### src/rtl/shift_add_multiplier_24bit.sv
// ----------------------------------------------------------------------------
// shift_add_multiplier_24bit
//
// Sequential radix-2 shift-and-add multiplier. Two WIDTH-bit operands are
// captured on a start pulse, and a 2*WIDTH-bit product comes back after a
// fixed WIDTH+1 cycle latency. The handshake is the same as the restoring
// divider's, so one controller can drive either unit.
//
// Signed operation works on magnitudes. The sign is applied to the magnitude
// product in the FINISH cycle.
//
// Ports:
//   clk           system clock, rising edge active
//   reset         asynchronous, active-high, clears all state
//   start         request strobe, only looked at while idle
//   multiplicand  operand A, captured on the accepting edge
//   multiplier    operand B, captured on the accepting edge
//   signed_mode   1 = two's-complement operands, 0 = unsigned
//   product       2*WIDTH-bit result, held until the next completion
//   busy          high from the accepting edge until the completing edge
//   done          single-cycle completion pulse
// ----------------------------------------------------------------------------
module shift_add_multiplier_24bit #(
    parameter int WIDTH = 24
) (
    input  logic                 clk,
    input  logic                 reset,
    input  logic                 start,
    input  logic [WIDTH-1:0]     multiplicand,
    input  logic [WIDTH-1:0]     multiplier,
    input  logic                 signed_mode,
    output logic [2*WIDTH-1:0]   product,
    output logic                 busy,
    output logic                 done
);

    localparam int CW = $clog2(WIDTH + 1);

    typedef enum logic [1:0] {
        IDLE,
        RUN,
        FINISH
    } state_t;

    state_t             state, state_n;
    logic [CW-1:0]      count, count_n;
    logic [2*WIDTH:0]   acc, acc_n;
    logic [WIDTH-1:0]   mcand, mcand_n;
    logic               neg, neg_n;
    logic [2*WIDTH-1:0] product_n;
    logic               busy_n, done_n;

    logic [WIDTH-1:0]   a_mag, b_mag;
    logic [WIDTH:0]     sum;
    logic [2*WIDTH:0]   shifted;
    logic [2*WIDTH-1:0] mag_product;

    // The most negative value has magnitude 2^(WIDTH-1). That magnitude is
    // still a valid WIDTH-bit unsigned number, so plain negation is enough.
    assign a_mag = (signed_mode && multiplicand[WIDTH-1]) ? -multiplicand : multiplicand;
    assign b_mag = (signed_mode && multiplier[WIDTH-1])   ? -multiplier   : multiplier;

    // acc[2*WIDTH] is always zero after a shift. Using it as the top sum bit
    // gives the same value as a zero-extended upper half.
    assign sum         = acc[2*WIDTH:WIDTH] + (acc[0] ? {1'b0, mcand} : '0);
    assign shifted     = {sum, acc[WIDTH-1:0]} >> 1;
    assign mag_product = acc[2*WIDTH-1:0];

    always_ff @(posedge clk or posedge reset) begin
        if (reset) begin
            state   <= IDLE;
            count   <= '0;
            acc     <= '0;
            mcand   <= '0;
            neg     <= 1'b0;
            product <= '0;
            busy    <= 1'b0;
            done    <= 1'b0;
        end else begin
            state   <= state_n;
            count   <= count_n;
            acc     <= acc_n;
            mcand   <= mcand_n;
            neg     <= neg_n;
            product <= product_n;
            busy    <= busy_n;
            done    <= done_n;
        end
    end

    always_comb begin
        state_n   = state;
        count_n   = count;
        acc_n     = acc;
        mcand_n   = mcand;
        neg_n     = neg;
        product_n = product;
        busy_n    = busy;
        done_n    = 1'b0;

        case (state)
            IDLE: begin
                if (start) begin
                    mcand_n = a_mag;
                    acc_n   = {{(WIDTH+1){1'b0}}, b_mag};
                    count_n = CW'(WIDTH);
                    neg_n   = signed_mode & (multiplicand[WIDTH-1] ^ multiplier[WIDTH-1]);
                    busy_n  = 1'b1;
                    state_n = RUN;
                end
            end
            RUN: begin
                acc_n   = shifted;
                count_n = count - CW'(1);
                if (count == CW'(1)) begin
                    state_n = FINISH;
                end
            end
            FINISH: begin
                product_n = neg ? -mag_product : mag_product;
                done_n    = 1'b1;
                busy_n    = 1'b0;
                state_n   = IDLE;
            end
            default: begin
                state_n = IDLE;
            end
        endcase
    end

endmodule

### config.mk
export PLATFORM = ihp-sg13g2
export DESIGN_NAME = shift_add_multiplier_24bit
export DESIGN_NICKNAME = d
export VERILOG_FILES = /design/src/rtl/shift_add_multiplier_24bit.sv
export SDC_FILE = /design/constraint.sdc
export NUM_CORES = 1
export LEC_CHECK = 0
export BUFFER_PORTS_ARGS = -buffer_cell sg13g2_buf_2
export CORE_ASPECT_RATIO = 0.6
export CORE_MARGIN = 20
export CORE_UTILIZATION = 55
export DETAILED_ROUTE_END_ITERATION = 16
export HOLD_SLACK_MARGIN = 0.06
export MAX_ROUTING_LAYER = Metal4
export PLACE_DENSITY = 0.77
export RECOVER_POWER = 50
export SYNTH_ARGS = -nofsm -noshare
export SYNTH_HDL_FRONTEND = slang
export SYNTH_SLANG_ARGS = --single-unit
### constraint.sdc
create_clock -name clk -period 3.1 [get_ports clk]
set_input_delay 0.31 -clock clk [delete_from_list [all_inputs] [get_ports clk]]
set_output_delay 0.31 -clock clk [all_outputs]
set_load 0.02 [all_outputs]
# ---- Yosys cells after proc, flatten, opt, wreduce, memory -nomap -nowiden
# Index checks and enable logic that the tools add are counted.
dict set report op_classes {
  reduce_logical 9
  bitwise 2
  eq_ne 5
  addsub 5
  muxes 14
}
# op n
set ops {}
lappend ops {{$pmux W49 S2} 1}
lappend ops {{$mux W24} 3}
lappend ops {{$mux W49} 1}
lappend ops {{$mux W48} 1}
lappend ops {{$neg A24 Y24} 2}
lappend ops {{$neg A48 Y48} 1}
lappend ops {{$add A25 B24 Y25} 1}
lappend ops {{$pmux W5 S2} 1}
lappend ops {{$reduce_and A2 Y1} 4}
lappend ops {{$eq A5 B1 Y1 const B} 1}
lappend ops {{$mux W5} 1}
lappend ops {{$sub A5 B1 Y5 const B} 1}
lappend ops {{$mux W2} 2}
lappend ops {{$ne A2 B2 Y1 const B} 2}
lappend ops {{$pmux W2 S2} 1}
lappend ops {{$reduce_bool A2 Y1} 2}
lappend ops {{$eq A2 B1 Y1 const B} 1}
lappend ops {{$eq A2 B2 Y1 const B} 1}
lappend ops {{$logic_and A1 B1 Y1} 2}
lappend ops {{$logic_not A2 Y1} 1}
lappend ops {{$mux W1} 2}
lappend ops {{$pmux W1 S2} 1}
lappend ops {{$and A1 B1 Y1} 1}
lappend ops {{$xor A1 B1 Y1} 1}
dict set report word_totals {
  reg_bits 131
}

# ---- Longest topological paths before layout
dict set report depth {
  ltp_word 4
  depth_mapped 17
  mapped_depth_nobuf 12
}

# ---- Worst setup path before layout
# OpenSTA, ideal clock, no wires.
dict set report synth_path {
  path_type {reg-to-reg}
  start {reg acc[1]}
  end {reg product[47]}
  stages_incl_launch_ff 15
  setup_ps 126
  arrival_time_ps 2090
  period_less_slack_ps 2216
  path_slack_ps 884
  path_cell_list {dfrbpq_1 > buf_8 > nor4_2 > nand4_1 > nor4_2 > and4_1 > buf_2 > nand3b_1 > or4_1 > or3_1 > or4_1 > nand2b_2 > o21ai_1 > xnor2_1 > o21ai_1}
}
dict set report synth_via {
  elab_chain_cells 2
}
# element line_no
set synth_lines {}
lappend synth_lines {{start: declaration} 47} ;# logic [2*WIDTH:0] acc, acc_n;
lappend synth_lines {{start signal: assignment} 82} ;# acc <= acc_n;
lappend synth_lines {{$neg A48 Y48} 120} ;# product_n = neg ? -mag_product : mag_product;
lappend synth_lines {{$mux W48} 120}
lappend synth_lines {{end signal: assignment} 85} ;# product <= product_n;
lappend synth_lines {{end: declaration} 32} ;# output logic [2*WIDTH-1:0] product,
# Every way passes these cells.
# A chain may end at the register's enable or synchronous reset.

# ---- Worst setup path after layout
dict set report layout_path {
  start {reg acc[0]}
  end {reg acc[47]}
}
dict set report layout_via {
  elab_chain_cells 3
}
# element line_no
set layout_lines {}
lappend layout_lines {{$mux W24} 65} ;# assign sum = acc[2*WIDTH:WIDTH] + (acc[0] ? {1'b0, mcand} : '0);
lappend layout_lines {{$add A25 B24 Y25} 65}
lappend layout_lines {{$pmux W49 S2} 101} ;# case (state)
# Every way passes these cells.

==> metrics.md <==
| Metric | Value |
|---|---|
| Status | finished with violations |
| Violated checks | max-fanout violations |
| Least-Margin Pin Slew | 0.718 ns |
| CP max stage delay | 0.39 ns |
| Largest net degree at the start of global routing | 17 |
| Worst vdd ir | 9.32 mV |
| Part of the cycle the worst path needs | 84.9% |
| Total GRT Usage | 14.4% |
| CTS resizes | 0 |
| Routed wl Metal3 | 20.0 mm |
| Global-route wire length before repair | 53.5 mm |
| Worst min-delay path class | primary input to register |
| Critical-path top delay cell | nor4_1 |
| Worst reg2reg endpoint | acc[47] |
| WL per Instance | 27.5 um |
| Vias in the first global route | 8430 |
| Final Hold Fails | 0 |
| Core area | 27200 um2 |
| Most frequent cells in the layout | 188 x nand2_1, 177 x o21ai_1, 133 x buf_1 |
| Final WL | 35.1 mm |
| Netlist Area Pre-Place | 15700 um2 |
| Ranking of synthesized cells by area | dfrbpq_1 41%, o21ai_1 10%, nand2_1 8.7%, xnor2_1 7.9%, xor2_1 4.9% |
| Fmax | 380 MHz |
| Seq/Total Area, Yosys | 40.5% |
| Pint | 5.85 mW |
| Setup Skew | 0.0125 ns |
| Comb power frac | 32.9% |
| Total number of vias | 8063 |
| Post-CTS setup buffer count | 0 |
| Critical path data required time | 3.34 ns |
| Max Cap Viol | 0 |
| Fill count | 1378 |
| Seq cells post-synth | 130 |
| Die area | 44100 um2 |
| Leak | 686 nW |
| FF-to-FF setup slack | 0.47 ns |
| FF-to-FF Start | acc[0] |
| Slew Viols, Final | 0 |
| Placed cells | 1226 |
| Finished Core Util | 66.3% |
| Worst-path cell chain | buf_1 > buf_1 > nand2_1 > xor2_1 > nor3_1 > and2_1 > a22oi_1 > nand3_1 > a21oi_1 > a221oi_1 > nor4_1 > or4_1 > a221oi_1 > nand2b_1 |
| Longest Clk Path Bufs | 3 |
| Root Driver | buf_8 |
| Finished Layout Cells | 1277 |
| Ys Warns | 1 |
| Avg Cell Area, Syn | 13.9 um2 |
| Crit path arrival time | 2.87 ns |
| P_sw | 2.99 mW |
| Worst Path Class, Setup | register to register |
| Cell Area, Placed | 16600 um2 |
| Final count of negative-setup-slack endpoints | 0 |
| Startpoint Class | register |
| CTS Sinks | 130 |
| Synth top area share | 40.5% |
| Metal4 routed WL | 706 um |
| Cell taking the most area after synthesis | dfrbpq_1 |
| Top routing layer in use | Metal4 |
| CP Capture Type | register |
| DR pass1 iterations | 4 |
| Most common cell after layout, fill and taps aside | nand2_1 |
| Setup TNS | 0 ns |
| # diodes | 0 |
| CTS Hold Buffers Added | 0 |
| Worst-skew pair later-pin latency | 0.37 ns |
| Wl on Metal2 | 14.3 mm |
| ANT nets after route | 0 |
| Setup ws final | 0.468 ns |
| Fin area | 18000 um2 |
| Hold path start | multiplicand[23] |
| Area growth syn-to-layout | 14.8% |
| # rows | 33 |
| Max-fanout violation count | 1 |
| Minimum clock period | 2.63 ns |
| Die Wd | 258 um |
| Net Count, Synth | 1178 |
| Normalized max-slew margin | 71.4% |
| H-tree levels | 5 |
| Hold Path Sink | mcand[23] |
| Cells on worst reg2reg path | 14 |
| Flop pwr share | 42.7% |
| Initial antenna violation count | 0 |
| Iter 0 DRT Violations | 368 |
| Hpwl dp | 28.4 mm |
| Nets@finish | 1329 |
| Vias per inst | 6.31 |
| Post-Syn Instances | 1126 |
| Netlist cell types | 30 |
| Initial Util | 57.8% |
| CTS tree | done |
| Pwr Density | 491 nW/um2 |
| Switching share of power | 33.8% |
| Total global routing overflow | 0 |
| DRC | 0 |
| # port buffers | 101 |
| CTS clk-pin slew, worst paths | 0.02 ns |
| Num CTS Buffers | 49 |
| Top Ports | 102 |
| Dpl ws | 0.562 ns |
| RSZ-0062 raised after global routing | no |
| Max FO, Critical Path | 8 |
| Routability Congestion | 0.643 |
| Fraction of layout cells with a size suffix above 1 | 9.01% |
| Tap cells | 0 |
| Hold Path Stages | 3 |
| Die Y | 171 um |
| Clock share of power | 24.5% |
==> metrics by stage <==
stage	hold slack [ns]	power, mW
global route	0.139	9.25
detailed placement	0.275	6.61
floorplan	0.262	5.73
CTS	0.131	8.78
finish	0.153	8.85
global placement	0.271	6.53
==> kinds of logic after synthesis <==
kind of cell    count (synthesis)  synth area share (%)
compound gates                285                  17.7
xor+xnor                      138                  12.8
flops                         130                  40.5
buf+inv                       150                  6.47
mux                             2                 0.231
simple gates                  421                  22.3
==> critical path, delay by kind of cell, from the launching register on <==
kind,cells,cell delay [ns]
DFF,1,0.22
and+or+nand+nor,7,1.30
xor gates and xnor gates,1,0.14
buffers and inverters,2,0.37
AOI/OAI and AO/OA,4,0.47
==> power groups by stage <==
stage	Clock, mW	Combinational (mW)	Sequential (mW)
final	2.16	2.91	3.77
after global placement	0	2.78	3.75
after floorplan	0	2.25	3.48
after global routing	2.25	3.17	3.83
after detailed placement	0	2.84	3.77
after CTS	2.16	2.86	3.76
==> cell usage after synthesis <==
cell      number
or4_1         11
nand2b_2       2
nand3b_1       2
o21ai_1      177
xor2_1        53
a221oi_1      11
nor2b_1        5
xnor2_1       85
nand2b_1      18
nor3_1        25
nor4_2         2
buf_1         90
a21oi_1       41
and4_1         4
or2_1         11
a22oi_1       38
dfrbpq_1     130
nand2_1      188
inv_1         54
a21o_1        18
mux2_1         2
buf_2          5
buf_8          1
and3_1         4
nand3_1       20
nor4_1         8
nand4_1       10
and2_1        15
or3_1          5
nor2_1        91
==> layout make-up <==
| cell class | instances | area, um2 | share of cell area (%) |
|---|---|---|---|
| flip-flops and latches | 130 | 6370 | 35.3 |
| clock inverters | 2 | 10.9 | 0.0604 |
| clock buffers | 49 | 1500 | 8.34 |
| multi-input cells | 846 | 8310 | 46.1 |
| repair buffers | 196 | 1540 | 8.53 |
| inverters | 54 | 294 | 1.63 |
==> worst max path at each step <==
stage	end	slack (ns)	from	cells after the start
3_5_place_dp	acc[45]	0.56	acc[0]	14
5_1_grt	acc[47]	0.33	acc[0]	14
6_report	acc[47]	0.47	acc[0]	14
2_1_floorplan	acc[0]	0.36	reset	1
4_1_cts	acc[47]	0.56	acc[0]	14
3_3_place_gp	acc[46]	0.69	acc[0]	14
==> flip-flops by register name, indices dropped and copies added, names as in the netlist <==
signal / flops
busy: 1
neg: 1
acc: 48
product: 48
mcand: 24
count: 5
state: 2
done: 1
==> routing by layer <==
metal   up-vias  global-route usage [%]
Metal1     4164                       -
Metal4        0                  0.0501
Metal5        -                       -
Metal3      174                    21.8
Metal2     3725                    19.1
Power figures use the tool's default switching activity.
